### config.mk
export PLATFORM = asap7
export DESIGN_NAME = class_argmax_flat
export DESIGN_NICKNAME = d
export VERILOG_FILES = /design/src/rtl/class_pkg.sv /design/src/rtl/class_argmax_if.sv /design/src/rtl/class_argmax_top2_tracker.sv /design/src/rtl/class_argmax.sv /design/src/flat_wrapper.sv
export SDC_FILE = /design/constraint.sdc
export NUM_CORES = 1
export LEC_CHECK = 0
export CAP_MARGIN = 20
export CELL_PAD_IN_SITES_DETAIL_PLACEMENT = 1
export CELL_PAD_IN_SITES_GLOBAL_PLACEMENT = 1
export CORE_MARGIN = 2
export CORE_UTILIZATION = 25
export CORNER = TC
export CTS_CLUSTER_SIZE = 12
export DETAILED_ROUTE_END_ITERATION = 8
export DONT_BUFFER_PORTS = 1
export PLACE_DENSITY_LB_ADDON = 0.1
export SYNTH_ARGS = -nofsm -noshare
export SYNTH_HDL_FRONTEND = slang
export SYNTH_SLANG_ARGS = --single-unit
### constraint.sdc
# times in ps, capacitances in fF
create_clock -name clk -period 1880 [get_ports clk]
set_clock_uncertainty 20 [all_clocks]
set_input_delay 94 -clock clk [delete_from_list [all_inputs] [get_ports clk]]
set_output_delay 94 -clock clk [all_outputs]
set_load 5 [all_outputs]
### src/rtl/class_pkg.sv
// Shared constants for the class argmax block: sizing, the most negative
// score, and the frame-state encoding.
package class_pkg;

  localparam int NUM_CLASSES = 10;
  localparam int DATA_W      = 26;
  localparam int IDX_W       = 4;

  // Most negative representable score, used as "no second-best yet".
  localparam logic signed [DATA_W-1:0] SCORE_MIN = {1'b1, {(DATA_W-1){1'b0}}};

  // Index of the final sample of a frame.
  localparam logic [IDX_W-1:0] LAST_IDX = IDX_W'(NUM_CLASSES - 1);

  // Frame state encoding.
  localparam logic [1:0] ST_IDLE  = 2'd0;
  localparam logic [1:0] ST_ACCUM = 2'd1;
  localparam logic [1:0] ST_DONE  = 2'd2;

endpackage

### src/rtl/class_argmax_if.sv
// Sample input and result output bundle of the class argmax block.
interface class_argmax_if;
  import class_pkg::*;

  logic                     Frame_start;
  logic                     In_valid;
  logic signed [DATA_W-1:0] In_data;
  logic        [IDX_W-1:0]  Class_out;
  logic signed [DATA_W-1:0] Max_value;
  logic        [DATA_W-1:0] Margin;
  logic                     Class_valid;
  logic                     Busy;

  // Producer side: drives samples and frame control, observes results.
  modport master (
    output Frame_start, In_valid, In_data,
    input  Class_out, Max_value, Margin, Class_valid, Busy
  );

  // Argmax side: consumes samples, produces results.
  modport slave (
    input  Frame_start, In_valid, In_data,
    output Class_out, Max_value, Margin, Class_valid, Busy
  );

endinterface

### src/rtl/class_argmax_top2_tracker.sv
// Running best / second-best tracker. Exposes its next-state values so the
// parent can register a frame result in the same edge as the final update.
module top2_tracker
  import class_pkg::*;
(
  input  logic                     clk,
  input  logic                     rst_n,
  input  logic                     clear,
  input  logic                     load_first,
  input  logic                     update,
  input  logic signed [DATA_W-1:0] din,
  input  logic        [IDX_W-1:0]  din_idx,
  output logic signed [DATA_W-1:0] best_nxt,
  output logic signed [DATA_W-1:0] second_nxt,
  output logic        [IDX_W-1:0]  idx_nxt
);

  logic signed [DATA_W-1:0] best_q;
  logic signed [DATA_W-1:0] second_q;
  logic        [IDX_W-1:0]  idx_q;

  // Next-value selection: a first sample wins over a clear, which wins over an update.
  always_comb begin
    // NOTE: every output gets a default first so no path leaves it unassigned (no latch).
    best_nxt   = best_q;
    second_nxt = second_q;
    idx_nxt    = idx_q;
    if (load_first) begin
      best_nxt   = din;
      second_nxt = SCORE_MIN;
      idx_nxt    = '0;
    end else if (clear) begin
      best_nxt   = SCORE_MIN;
      second_nxt = SCORE_MIN;
      idx_nxt    = '0;
    end else if (update) begin
      // Strict compare: a tie with best keeps the earlier index and makes second equal best.
      if (din > best_q) begin
        second_nxt = best_q;
        best_nxt   = din;
        idx_nxt    = din_idx;
      end else if (din > second_q) begin
        second_nxt = din;
      end
    end
  end

  // Tracker registers with synchronous active-low reset.
  always_ff @(posedge clk) begin
    // NOTE: reset is sampled on the clock edge only; it is not in the sensitivity list.
    if (!rst_n) begin
      best_q   <= SCORE_MIN;
      second_q <= SCORE_MIN;
      idx_q    <= '0;
    end else begin
      // NOTE: non-blocking assignments so all registers update from pre-edge values.
      best_q   <= best_nxt;
      second_q <= second_nxt;
      idx_q    <= idx_nxt;
    end
  end

endmodule

### src/rtl/class_argmax.sv
// Per-frame argmax over NUM_CLASSES signed neuron results: sample counter,
// frame FSM and result registers around a top-2 tracker.
module class_argmax
  import class_pkg::*;
(
  input  logic           clk,
  input  logic           GlobalReset,
  class_argmax_if.slave  bus
);

  logic [1:0]               state_q, state_d;
  logic [IDX_W-1:0]         count_q, count_d;
  logic                     load_first, update, clear, frame_done;
  logic signed [DATA_W-1:0] best_nxt, second_nxt;
  logic        [IDX_W-1:0]  idx_nxt;
  logic        [IDX_W-1:0]  class_q;
  logic signed [DATA_W-1:0] max_q;
  logic        [DATA_W-1:0] margin_q;
  logic        [DATA_W-1:0] margin_nxt;

  top2_tracker u_tracker (
    .clk        (clk),
    .rst_n      (GlobalReset),
    .clear      (clear),
    .load_first (load_first),
    .update     (update),
    .din        (bus.In_data),
    .din_idx    (count_q),
    .best_nxt   (best_nxt),
    .second_nxt (second_nxt),
    .idx_nxt    (idx_nxt)
  );

  // Frame sequencing: sample acceptance, counter advance, abort and completion.
  always_comb begin
    state_d    = state_q;
    count_d    = count_q;
    load_first = 1'b0;
    update     = 1'b0;
    clear      = 1'b0;
    frame_done = 1'b0;
    if (bus.Frame_start) begin
      // Abort: drop the partial frame; a coincident sample opens the new one.
      clear = 1'b1;
      if (bus.In_valid) begin
        load_first = 1'b1;
        count_d    = IDX_W'(1);
        state_d    = ST_ACCUM;
      end else begin
        count_d = '0;
        state_d = ST_IDLE;
      end
    end else if (bus.In_valid) begin
      load_first = (count_q == '0);
      update     = (count_q != '0);
      if (count_q == LAST_IDX) begin
        count_d    = '0;
        state_d    = ST_DONE;
        frame_done = 1'b1;
      end else begin
        count_d = count_q + IDX_W'(1);
        state_d = ST_ACCUM;
      end
    end else if (state_q == ST_DONE) begin
      state_d = ST_IDLE;
    end
  end

  // best >= second always holds and the true difference lies in 0..2^DATA_W-1,
  // so the DATA_W-bit wrap-around difference equals the exact DATA_W+1-bit result.
  assign margin_nxt = DATA_W'(best_nxt) - DATA_W'(second_nxt);

  // Counter, state and result registers; results load only on frame completion.
  always_ff @(posedge clk) begin
    if (!GlobalReset) begin
      state_q  <= ST_IDLE;
      count_q  <= '0;
      class_q  <= '0;
      max_q    <= '0;
      margin_q <= '0;
    end else begin
      state_q <= state_d;
      count_q <= count_d;
      if (frame_done) begin
        class_q  <= idx_nxt;
        max_q    <= best_nxt;
        margin_q <= margin_nxt;
      end
    end
  end

  assign bus.Class_out   = class_q;
  assign bus.Max_value   = max_q;
  assign bus.Margin      = margin_q;
  assign bus.Class_valid = (state_q == ST_DONE);
  assign bus.Busy        = (count_q != '0);

endmodule
### src/flat_wrapper.sv
// flat-port wrapper written by rule: the top's interface ports become plain ports
module class_argmax_flat import class_pkg::*;
  (clk, GlobalReset, bus_Frame_start, bus_In_valid, bus_In_data, bus_Class_out, bus_Max_value, bus_Margin, bus_Class_valid, bus_Busy);
  class_argmax_if bus_i ();
  input  logic clk;
  input  logic GlobalReset;
  input wire logic [$bits(bus_i.Frame_start)-1:0] bus_Frame_start;
  input wire logic [$bits(bus_i.In_valid)-1:0] bus_In_valid;
  input wire logic [$bits(bus_i.In_data)-1:0] bus_In_data;
  output wire logic [$bits(bus_i.Class_out)-1:0] bus_Class_out;
  output wire logic [$bits(bus_i.Max_value)-1:0] bus_Max_value;
  output wire logic [$bits(bus_i.Margin)-1:0] bus_Margin;
  output wire logic [$bits(bus_i.Class_valid)-1:0] bus_Class_valid;
  output wire logic [$bits(bus_i.Busy)-1:0] bus_Busy;
  assign bus_i.Frame_start = bus_Frame_start;
  assign bus_i.In_valid = bus_In_valid;
  assign bus_i.In_data = bus_In_data;
  assign bus_Class_out = bus_i.Class_out;
  assign bus_Max_value = bus_i.Max_value;
  assign bus_Margin = bus_i.Margin;
  assign bus_Class_valid = bus_i.Class_valid;
  assign bus_Busy = bus_i.Busy;
  class_argmax u_core (.clk(clk), .GlobalReset(GlobalReset), .bus(bus_i));
endmodule
Word level (Yosys, flattened, before mapping):

Cells that the tools add are included.
Widths: inputs -> output; s select.

* add/subtract/negate cells: 2
* magnitude comparators: 2
* equal/unequal tests: 2
* muxes and demuxes: 31
* reduce and logical (&&, ||, !) cells: 4

Operators by type and width (number)
* $mux 26: 9
* $gt 26x26->1: 2
* $mux 4: 7
* $sub 26x26->26: 1
* $mux 1: 11
* $mux 2: 4
* $add 4x1->4 const B: 1
* $eq 4x4->1 const B: 1
* $logic_not 4->1: 1
* $reduce_bool 4->1: 1
* $reduce_bool 3->1: 1
* $eq 2x2->1 const B: 1
* $reduce_bool 2->1: 1

* bits in registers: 118
* output and inout port bits: 58
* logic and storage cells: 49

Longest topological paths before layout:

Gate-level depths: netlist of run 1.

* depth after elaboration: 7
* gate-level depth with buffers: 24
* depth with buffers taken out: 21

Cells and area by module:

From an unflattened synthesis of run 1, not the netlist that was laid out.

* cell total of the unflattened synthesis: 1168
* area total of the unflattened synthesis: 141.499 µm²

By module, submodules not included
* top2_tracker: instances 1, cells each 608, area an instance 75.845 µm², seq. area each 16.330 µm²
* class_argmax: instances 1, cells each 560, area an instance 65.654 µm², seq. area each 18.079 µm²

Worst setup path after synthesis of run 1:

No wires, ideal clock.

* kind: input-to-reg
* start point: input bus_In_data[6]
* end point: register u_core.margin_q[22] (netlist: u_core.bus.Margin[22])
* setup time: 18.0 ps
* arrival: 751.8 ps
* data required time: 1842.0 ps
* setup slack: 1090.2 ps
* cell stages on the path: 24
* cell sequence: BUFx2 -> AO22x1 -> OA211x2 -> OA22x2 -> AO21x1 -> AO211x2 -> MAJx2 -> BUFx3 -> BUFx3 -> AND4x1 -> AO221x1 -> OR2x2 -> FAx1 -> INVx1 -> OR2x2 -> AO221x1 -> OA33x2 -> AND5x1 -> AND2x2 -> OA21x2 -> AO21x1 -> AO221x1 -> XOR2x2 -> OA21x2

* longest elaborated chain between the ends: 7
* elaborated cells between the ends (all ways): 12
* those cells by class: add/sub: 1; order compare: 2; mux: 9

RTL lines
* from (decl): line flat_wrapper.sv:9 `input wire logic [$bits(bus_i.In_data)-1:0] bus_In_data;`
* $gt 26x26->1: line class_argmax_top2_tracker.sv:42 `end else if (din > second_q) begin`
* $mux 26: line class_argmax_top2_tracker.sv:42
* $mux 26: line class_argmax_top2_tracker.sv:38 `if (din > best_q) begin`
* $mux 26: line class_argmax_top2_tracker.sv:36 `end else if (update) begin`
* $mux 26: line class_argmax_top2_tracker.sv:32 `end else if (clear) begin`
* $mux 26: line class_argmax_top2_tracker.sv:28 `if (load_first) begin`
* $sub 26x26->26 (*): line class_argmax.sv:71 `assign margin_nxt = DATA_W'(best_nxt) - DATA_W'(second_nxt);`
* to (signal assigned): line class_argmax.sv:87 `margin_q <= margin_nxt;`
* to (decl): line class_argmax.sv:18 `logic [DATA_W-1:0] margin_q;`

Every way passes the cells marked *; elsewhere a longest branch is shown, timed or not.
A chain may end at the register's enable or synchronous reset.

Worst setup path after layout of run 1:

* start point: register u_core.u_tracker.best_q[17]
* end point: register u_core.margin_q[22] (netlist: u_core.bus.Margin[22])

* longest elaborated chain between the ends: 6
* elaborated cells between the ends (all ways): 10
* those cells by class: add/sub: 1; order compare: 1; mux: 8

RTL lines
* from (decl): line class_argmax_top2_tracker.sv:18 `logic signed [DATA_W-1:0] best_q;`
* from (signal assigned): line class_argmax_top2_tracker.sv:57 `best_q <= best_nxt;`
* $gt 26x26->1: line class_argmax_top2_tracker.sv:38
* $mux 26: line class_argmax_top2_tracker.sv:38
* $mux 26: line class_argmax_top2_tracker.sv:36
* $mux 26: line class_argmax_top2_tracker.sv:32
* $mux 26: line class_argmax_top2_tracker.sv:28
* $sub 26x26->26 (*): line class_argmax.sv:71

Marked as above.

==> results.txt, run 1 <==
Clock slew at reported path FFs - 12 ps
Crit-path max cell delay - 91 ps
Total GRT Usage - 6.66%
CP endpoint kind - register
Worst slew pin tran - 287 ps
Worst endpoint required time - 1925 ps
Critical path arrival - 938 ps
Register area share after synthesis - 24.5%
Max cap viols - 0
CTS resizes - 0
Post-route ant nets - 0
FILL cells - 2,818
Via count - 10,400
Post-layout min period - 893 ps
Max-Slew Margin vs Limit - 10.3%
M3 WL - 1750 um
Fin. max-slew vios - 0
Hold Path End - u_core.u_tracker.best_q[25]
Area taken by flip-flops and latches - 34.4 sq um
Maximum fanout along the worst path - 22
Setup-failing EPs final - 0
Die Height - 27.7 um
Reg2reg start - u_core.u_tracker.best_q[17]
1st-iter DRT viols - 243
Power Density - 1710 nW/um^2
Slowest CP cell - OR4x1
Status - finished, final reports clean
Yosys top cell area share - 24.5%
WHS - 15.3 ps
Num ports - 88
Vias in the first global route - 9,150
Die Wd - 27.7 um
CP Cell Sequence - XNOR2x2 > OR5x1 > OR2x2 > OR4x1 > AND3x1 > OAI21x1 > NAND3x1 > AO221x1 > OR2x2 > FAx1 > INVx1 > OR2x2 > AO221x1 > OA33x2 > AND5x1 > AND2x2 > OA21x2 > AO21x1 > AO221x1 > XOR2x2 > OA21x2
Area grow syn2layout - 2.60%
Share of cells above drive strength 1 - 36.6%
Crit path max-delay family - simple AND/OR/NAND/NOR gates
Final hold violations - 0
TritonCTS clock tree - built
Row count - 87
Core Region - 556 sq um
RSZ-0062 raised after global routing - false
Avg Cell Area, Syn - 0.123 sq um
Routed M4 length - 312 um
Hold Path Depth - 1
DP Wirelength - 3240 um
Min-delay worst type - in -> reg
Instance count of the mapped netlist - 1,147
M2 WL - 2140 um
Crit Path Class - reg -> reg
Post-route setup TNS - 0 ps
First-pass GRT wire length - 6120 um
Dominant cell type by area after synthesis - DFFHQNx1
HP Start - GlobalReset
Total power - 0.247 mW
Drt drc - 0
Clk buf depth - 2
Initial Util - 25.3%
Worst-Skew Late Latency - 83 ps
Root Buffer - BUFx8
Net Count, Synth - 1,178
Reg2Reg Capture Point - u_core.bus.Margin[22]
Ys Warns - 1
GRT overflow - 0
Startpoint type of the worst setup path - register
Placer Congestion - 0.552
I/O Buffers - 0
Num CTS Buffers - 17
Sink Count - 118
Most common cell after layout, fill and taps aside - DFFHQNx1
Pin count of the biggest net entering global routing - 100
VDD IR max - 0.645 mV
WL per Instance - 3.43 um
Inst Count DP - 1,218
CP Buf/Inv Count - 1
Area of the multi-input gates - 92.2 sq um
NumNets Final - 1,096
Pre-antenna DRT Iters - 4
Antenna cell count - 0
Vias per cell - 8.29
Pleak - 125 nW
FMAX - 1.12 GHz
Synth cell types - 48
Finished Layout Cells - 1,250
Mapped Area - 141 sq um
Area contributors post-synth - DFFHQNx1, XOR2x2, OA211x2, NAND2x1, AND2x2
R2r setup slk - 987 ps
Worst R2R Path Depth - 21
Commonest non-fill, non-tap cells in the layout - DFFHQNx1, INVx1, NAND2x1, AND2x2, NOR2x1
Total die area - 768 sq um
CTS H-Tree Depth - 4
Final Cycle Share - 47.5%
#FFs+latches synth - 118
Final WL - 4290 um
metal layers:
metal	track usage, %	share of wire, %	vias up
M1	-	-	3871
M4	2.50	7.3	65
M5	1.54	2.3	0
M2	17.8	50	6005
M6	0	0	0
M3	11.0	41	419
M7	0	0	-
registers in the layout, summed over array words and instances (netlist names):
signal and flops:
u_core.state_q 2, u_core.u_tracker.best_q 26, u_core.u_tracker.idx_q 4, u_core.u_tracker.second_q 26
u_core.bus.Class_out 4, u_core.bus.Margin 26, u_core.bus.Max_value 26, u_core.count_q 4
cell families (layout without fill, tap and decap cells):
group | Yosys count | in the layout | share of synthesized area (%)
compound gates | 325 | 325 | 28.5
xor+xnor | 89 | 89 | 10.2
fa+ha+maj | 19 | 19 | 1.83
buf+inv | 220 | 149 | 9.97
flops | 118 | 118 | 24.5
simple gates | 376 | 376 | 25.0
power breakdown:
part / internal, mW / total, mW / switching, mW
clock: 0.0772 / 0.113 / 0.0357
sequential: 0.0766 / 0.0783 / 0.00169
combinational: 0.0273 / 0.0555 / 0.0281
total: 0.181 / 0.247 / 0.0655
worst max path at each step:
stage                             to  cells past startpoint  slack (ps)                         from
2_1_floorplan  u_core.bus.Margin[22]                     24        1090               bus_In_data[6]
3_3_place_gp   u_core.bus.Margin[22]                     21         966              bus_In_data[17]
3_5_place_dp   u_core.bus.Margin[22]                     21         963              bus_In_data[17]
4_1_cts        u_core.bus.Margin[22]                     21         985  u_core.u_tracker.best_q[17]
5_1_grt        u_core.bus.Margin[22]                     21         958  u_core.u_tracker.best_q[17]
6_report       u_core.bus.Margin[22]                     21         987  u_core.u_tracker.best_q[17]
cells in the mapped netlist (all sizes together):
cell type / number
AO31: 8
OA33: 3
OR4: 6
NAND3: 2
AND4: 33
NAND2: 78
BUF: 107
AOI221: 4
OR2: 35
NOR2: 70
AOI21: 11
INV: 113
AOI211: 2
XNOR2: 41
OA31: 1
OA22: 5
AO32: 35
AO21: 60
MAJ: 18
AO221: 36
AO211: 6
OA21: 47
AND2: 78
OAI22: 3
XOR2: 48
OR5: 4
AO222: 6
AOI22: 11
NOR3: 5
OR3: 29
AND5: 13
AND3: 23
OAI21: 8
FA: 1
DFFHQN: 118
AO22: 17
OA211: 62
what timing repair did:
action	4_1_cts	5_1_grt
hold buffers	2	0
setup buffers	0	0
endpoints found under the hold margin	1	0
final cells by class:
type / count / area share [%]
clock buffers: 30 / 4.91
repair buffers: 6 / 0.384
flip-flops and latches: 118 / 23.9
inverters: 113 / 3.43
multi-input cells: 809 / 63.9
well taps: 174 / 3.52
stage by stage:
stage | worst slack [ps] | utilization (%) | cell area (sq um)
6_report | 987 | 26.0 | 144
5_1_grt | 958 | 26.0 | 144
4_1_cts | 985 | 26.0 | 144
3_5_place_dp | 963 | 24.7 | 137
3_3_place_gp | 966 | 24.7 | 137
2_1_floorplan | 1090 | - | 141
Note: power is estimated with default switching activity, not from simulation.
==> run 2: changes to the inputs <==
==> constraint.sdc (replaced) <==
# times in ps, capacitances in fF
create_clock -name clk -period 920 [get_ports clk]
set_clock_uncertainty 20 [all_clocks]
set_input_delay 46 -clock clk [delete_from_list [all_inputs] [get_ports clk]]
set_output_delay 46 -clock clk [all_outputs]
set_load 5 [all_outputs]
==> results.txt, run 2 (synthesized netlist as in run 1, its figures left out) <==
Status - finished, final reports clean
Post-route ant nets - 0
Internal power - 0.369 mW
Max cap viols - 0
Final Cycle Share - 89.7%
Vias per cell - 8.22
DP Wirelength - 3250 um
Vias in the first global route - 9,311
Setup-failing EPs final - 0
Num ports - 88
Worst path depth - 21
Root Buffer - BUFx8
Min-delay worst type - in -> reg
Total GRT Usage - 6.86%
Final WL - 4460 um
Drt drc - 0
VDD IR max - 1.57 mV
CTS H-Tree Depth - 4
Net Switching - 0.143 mW
Final hold violations - 0
Share of cells above drive strength 1 - 38.4%
First-pass GRT wire length - 6300 um
Initial Util - 25.3%
Clk buf depth - 2
Reg2Reg Capture Point - u_core.bus.Margin[22]
Fin. max-slew vios - 0
Clk pwr share - 45.5%
Maximum fanout along the worst path - 34
Finished Layout Cells - 1,282
Total die area - 768 sq um
1st-iter DRT viols - 342
Core Region - 556 sq um
WHS - 3.99 ps
Power Density - 3490 nW/um^2
CP endpoint kind - register
Commonest non-fill, non-tap cells in the layout - DFFHQNx1, INVx1, NAND2x1, AND2x2, NOR2x1
Num CTS Buffers - 17
Most frequent CP cell - AO221x1
Slowest CP cell - OR4x1
Gate power share - 23.3%
Antenna cell count - 0
Area grow syn2layout - 4.38%
Routed M4 length - 298 um
Reg power frac - 31.2%
Crit path max-delay family - simple AND/OR/NAND/NOR gates
Startpoint type of the worst setup path - register
Crit path from - u_core.u_tracker.best_q[17]
Post-layout min period - 826 ps
Core Util, Final - 26.4%
Sink Count - 118
FMAX - 1.21 GHz
Critical path arrival - 870 ps
Pin count of the biggest net entering global routing - 98
Worst R2R Path Depth - 21
CP Cell Sequence - XNOR2x2 > OR5x1 > NOR2x2 > AND2x4 > AOI211x1 > OR4x1 > AND3x4 > AO221x1 > OR2x2 > FAx1 > INVx1 > OR2x2 > AO221x1 > OA33x2 > AND5x1 > AND2x2 > OA21x2 > AO21x1 > AO221x1 > XOR2x2 > OA21x2
I/O Buffers - 0
Clock slew at reported path FFs - 13 ps
Worst slew pin tran - 255 ps
Most common cell after layout, fill and taps aside - DFFHQNx1
Worst-Skew Late Latency - 82 ps
Worst endpoint required time - 965 ps
Pre-antenna DRT Iters - 4
Pleak - 128 nW
M2 WL - 2210 um
M3 WL - 1870 um
TritonCTS clock tree - built
Reg2reg start - u_core.u_tracker.best_q[17]
Crit-path max cell delay - 70 ps
CP Capture Point - u_core.bus.Margin[22]
CP Buf/Inv Count - 1
Row count - 87
WL per Instance - 3.48 um
RSZ-0062 raised after global routing - false
NumNets Final - 1,126
Placer Congestion - 0.555
Max-Slew Margin vs Limit - 20.4%
Post-route setup TNS - 0 ps
Die Wd - 27.7 um
Sw Share - 27.9%
Inst Count DP - 1,224
Via count - 10,500
Die Height - 27.7 um
GRT overflow - 0
Crit Path Class - reg -> reg
R2r setup slk - 94 ps
-- run 2: cell types whose count changed in the layout (fill, tap and decap cells not counted) --
cell    delta
BUFx10     -4
BUFx4f     +3
INVx3      +5
BUFx24     +1
BUFx2     +20
BUFx3      +6
BUFx8      +1
-- run 2: per-layer routing --
metal	up-vias	track usage, %	share of wire, %
M7	-	0	0
M6	0	0	0
M5	0	1.45	1.8
M4	70	2.09	6.7
M3	417	11.8	42
M2	6117	18.3	50
M1	3936	-	-
-- run 2: how the worst min path moves through the flow --
stage / from / end / slack [ps] / depth (start not counted)
final: bus_In_data[13] / u_core.u_tracker.best_q[13] / 4 / 2
after detailed placement: bus_Frame_start / u_core.count_q[0] / 41 / 2
after global routing: bus_In_data[13] / u_core.u_tracker.best_q[13] / 5 / 2
after CTS: bus_In_valid / u_core.u_tracker.second_q[24] / 1 / 3
after floorplan: u_core.bus.Margin[18] / u_core.bus.Margin[18] / 44 / 2
after global placement: GlobalReset / u_core.u_tracker.best_q[25] / 39 / 1
-- run 2: cell type report --
class                      count  area, sq um
timing repair buffer          36         2.93
tap                          174         5.07
clock inverter                 5        0.365
fill                        2865          409
sequential                   118         34.4
clock buffer                  27         6.84
multi-input combinational    809         92.2
inverter                     113         4.94
-- run 2: power groups by stage --
stage          logic (mW)  registers, mW  clock network [mW]
2_1_floorplan       0.112          0.163                   0
3_3_place_gp        0.116          0.163                   0
5_1_grt             0.125          0.160               0.243
3_5_place_dp        0.115          0.163                   0
4_1_cts             0.120          0.159               0.237
6_report            0.119          0.160               0.233
-- run 2: what timing repair did --
item                      in CTS  in global routing
setup buffers                  0                  0
hold endpoints to repair     109                  0
hold buffers                  26                  0
-- run 2: metrics by stage --
stage	total power, mW	setup slack (ps)	cell area, sq um
2_1_floorplan	0.275	166	141
3_3_place_gp	0.279	90.4	138
3_5_place_dp	0.279	88.7	138
4_1_cts	0.517	86.7	147
5_1_grt	0.528	68.8	147
6_report	0.512	94.4	147
==> run 3: changes to the inputs <==
--- a/config.mk
+++ b/config.mk
@@ -17,4 +17,6 @@
 export PLACE_DENSITY_LB_ADDON = 0.1
 export SYNTH_ARGS = -nofsm -noshare
 export SYNTH_HDL_FRONTEND = slang
+export SYNTH_HIERARCHICAL = 1
+export SYNTH_MINIMUM_KEEP_SIZE = 0
 export SYNTH_SLANG_ARGS = --single-unit
==> results.txt, run 3 <==
Status - finished, final reports clean
Clock slew at reported path FFs - 12 ps
Fin area - 156 sq um
Synth cell types - 53
Fin. max-slew vios - 0
Synth top cells by count - INVx1, AND2x2, DFFHQNx1, OA211x2, AO32x1
#FFs+latches synth - 118
Worst slew pin tran - 229 ps
Hold Path Depth - 3
Maximum fanout along the worst path - 76
Max-Slew Margin vs Limit - 28.6%
Max cap viols - 0
Internal power - 0.430 mW
VDD IR max - 1.31 mV
Power Density - 3690 nW/um^2
Final worst slack - 179 ps
Worst endpoint required time - 965 ps
Total power - 0.576 mW
Instance count of the mapped netlist - 1,168
Area taken by flip-flops and latches - 34.4 sq um
CTS H-Tree Depth - 4
Post-route ant nets - 0
TritonCTS clock tree - built
Row count - 87
FMAX - 1.35 GHz
Area after DPL - 139 sq um
FILL cells - 2,974
Share of cells above drive strength 1 - 48.7%
Core Util, Final - 28.0%
Ys flop type - DFFHQNx1
Num CTS Buffers - 17
Register area share after synthesis - 24.3%
Drt drc - 0
Final hold violations - 0
Clk pwr share - 51.3%
Initial Util - 25.4%
Worst R2R Path Depth - 18
Final Cycle Share - 80.6%
Vias in the first global route - 10,200
Dpl ws - 190 ps
Net Switching - 0.146 mW
Net Count, Synth - 1,199
Setup-failing EPs final - 0
Mapped Area - 141 sq um
Die Wd - 27.8 um
RSZ-0062 raised after global routing - false
Post-CTS setup buffer count - 0
Min-delay worst type - in -> reg
Sw Share - 25.4%
Sink Count - 118
Total GRT Usage - 7.22%
Ys Warns - 34
Worst-Skew Late Latency - 83 ps
DP Wirelength - 3160 um
Post-route setup TNS - 0 ps
Avg Cell Area, Syn - 0.121 sq um
Hold buffers post-CTS - 106
Core Region - 557 sq um
Root Buffer - BUFx8
NumNets Final - 1,241
Total die area - 772 sq um
CP endpoint kind - register
Inst Count DP - 1,259
Synth async-reset ratio - 0%
Most common cell after layout, fill and taps aside - INVx1
Area contributors post-synth - DFFHQNx1, AND2x2, OA211x2, XOR2x2, AO32x1
Final WL - 4650 um
Post-layout min period - 741 ps
Antenna cell count - 0
Finished Layout Cells - 1,397
Die Height - 27.8 um
Commonest non-fill, non-tap cells in the layout - INVx1, AND2x2, DFFHQNx1, BUFx2, OA211x2
WL per Instance - 3.33 um
Pleak - 147 nW
1st-iter DRT viols - 316
Most numerous cell in the Yosys netlist - INVx1
Area of the multi-input gates - 92.1 sq um
Placer Congestion - 0.557
Yosys top cell area share - 24.3%
Num ports - 88
GRT overflow - 0
Via count - 11,300
Clk buf depth - 2
Area grow syn2layout - 10.4%
I/O Buffers - 0
Crit Path Class - reg -> reg
Pin count of the biggest net entering global routing - 91
Pre-antenna DRT Iters - 4
WHS - 6.27 ps
Startpoint type of the worst setup path - register
Gate power share - 20.9%
Critical path arrival - 787 ps
Vias per cell - 8.06
Reg power frac - 27.8%
Dominant cell type by area after synthesis - DFFHQNx1
First-pass GRT wire length - 6650 um
## run 3: cell count changes in the layout (fill, tap and decap cells not counted), sizes merged, moves of 29 or more
cell   previous run  this run
NOR2             70        11
INV             118       154
OR4               6        35
NAND2            78        32
AND4             33        66
AND2             78       122
BUF              63       144
## run 3: path summary, 6_finish.rpt
check                                                    to                   startpoint  slack, ps
worst max-delay path                  u_core/bus.Margin[18]  u_core/u_tracker/best_q[23]        179
worst min-delay path            u_core/u_tracker/best_q[25]              bus_In_data[25]          6
worst max register to register        u_core/bus.Margin[18]  u_core/u_tracker/best_q[23]        179
worst min register to register        u_core/bus.Margin[17]        u_core/bus.Margin[17]         50
## run 3: worst max-delay path, stage by stage (launching register included)
cell      delay [ps]
DFFHQNx1          65
XOR2x1            30
AND4x1            38
AND5x2            38
AND3x4            29
AO211x2           32
AND2x4            76
OR4x2             46
AND4x1            32
INVx1             18
NOR2x1            20
FAx1              30
MAJx2             38
OA211x2           38
OA211x2           34
OR3x2             42
AO22x1            35
NOR2x1            12
AO221x2           21
## run 3: area by class of cell
class | count | share of cell area (%)
Multi-Input combinational cell | 807 | 59.0
Sequential cell | 118 | 22.0
Clock buffer | 30 | 5.83
Timing Repair Buffer | 114 | 5.50
Inverter | 152 | 4.28
Tap cell | 174 | 3.25
Clock inverter | 2 | 0.112
## run 3: logic make-up (layout without fill, tap and decap cells)
logic type,after synthesis,in the layout,share of synthesized area (%)
flip-flops,118,118,24.3
buffers and inverters,243,298,10.6
XOR/XNOR,97,97,11.1
AND/OR/NAND/NOR,407,407,27.8
adder cells (fa/ha/maj),11,11,1.07
AO/OA/AOI/OAI,292,292,25.2
## run 3: per-layer routing
layer / global-route usage, % / vias to the layer above / wire length (um)
M5: 1.55 / 0 / 101
M1: - / 4248 / -
M4: 2.35 / 62 / 286
M3: 12.7 / 461 / 1960
M2: 18.8 / 6487 / 2300
M6: 0 / 0 / 0
M7: 0 / - / 0
## run 3: power groups by stage
| stage | Clock, mW | Combinational [mW] | Sequential [mW] |
|---|---|---|---|
| detailed placement | 0 | 0.110 | 0.164 |
| global route | 0.307 | 0.127 | 0.160 |
| finish | 0.296 | 0.120 | 0.160 |
| global placement | 0 | 0.110 | 0.164 |
| CTS | 0.300 | 0.122 | 0.160 |
| floorplan | 0 | 0.106 | 0.163 |
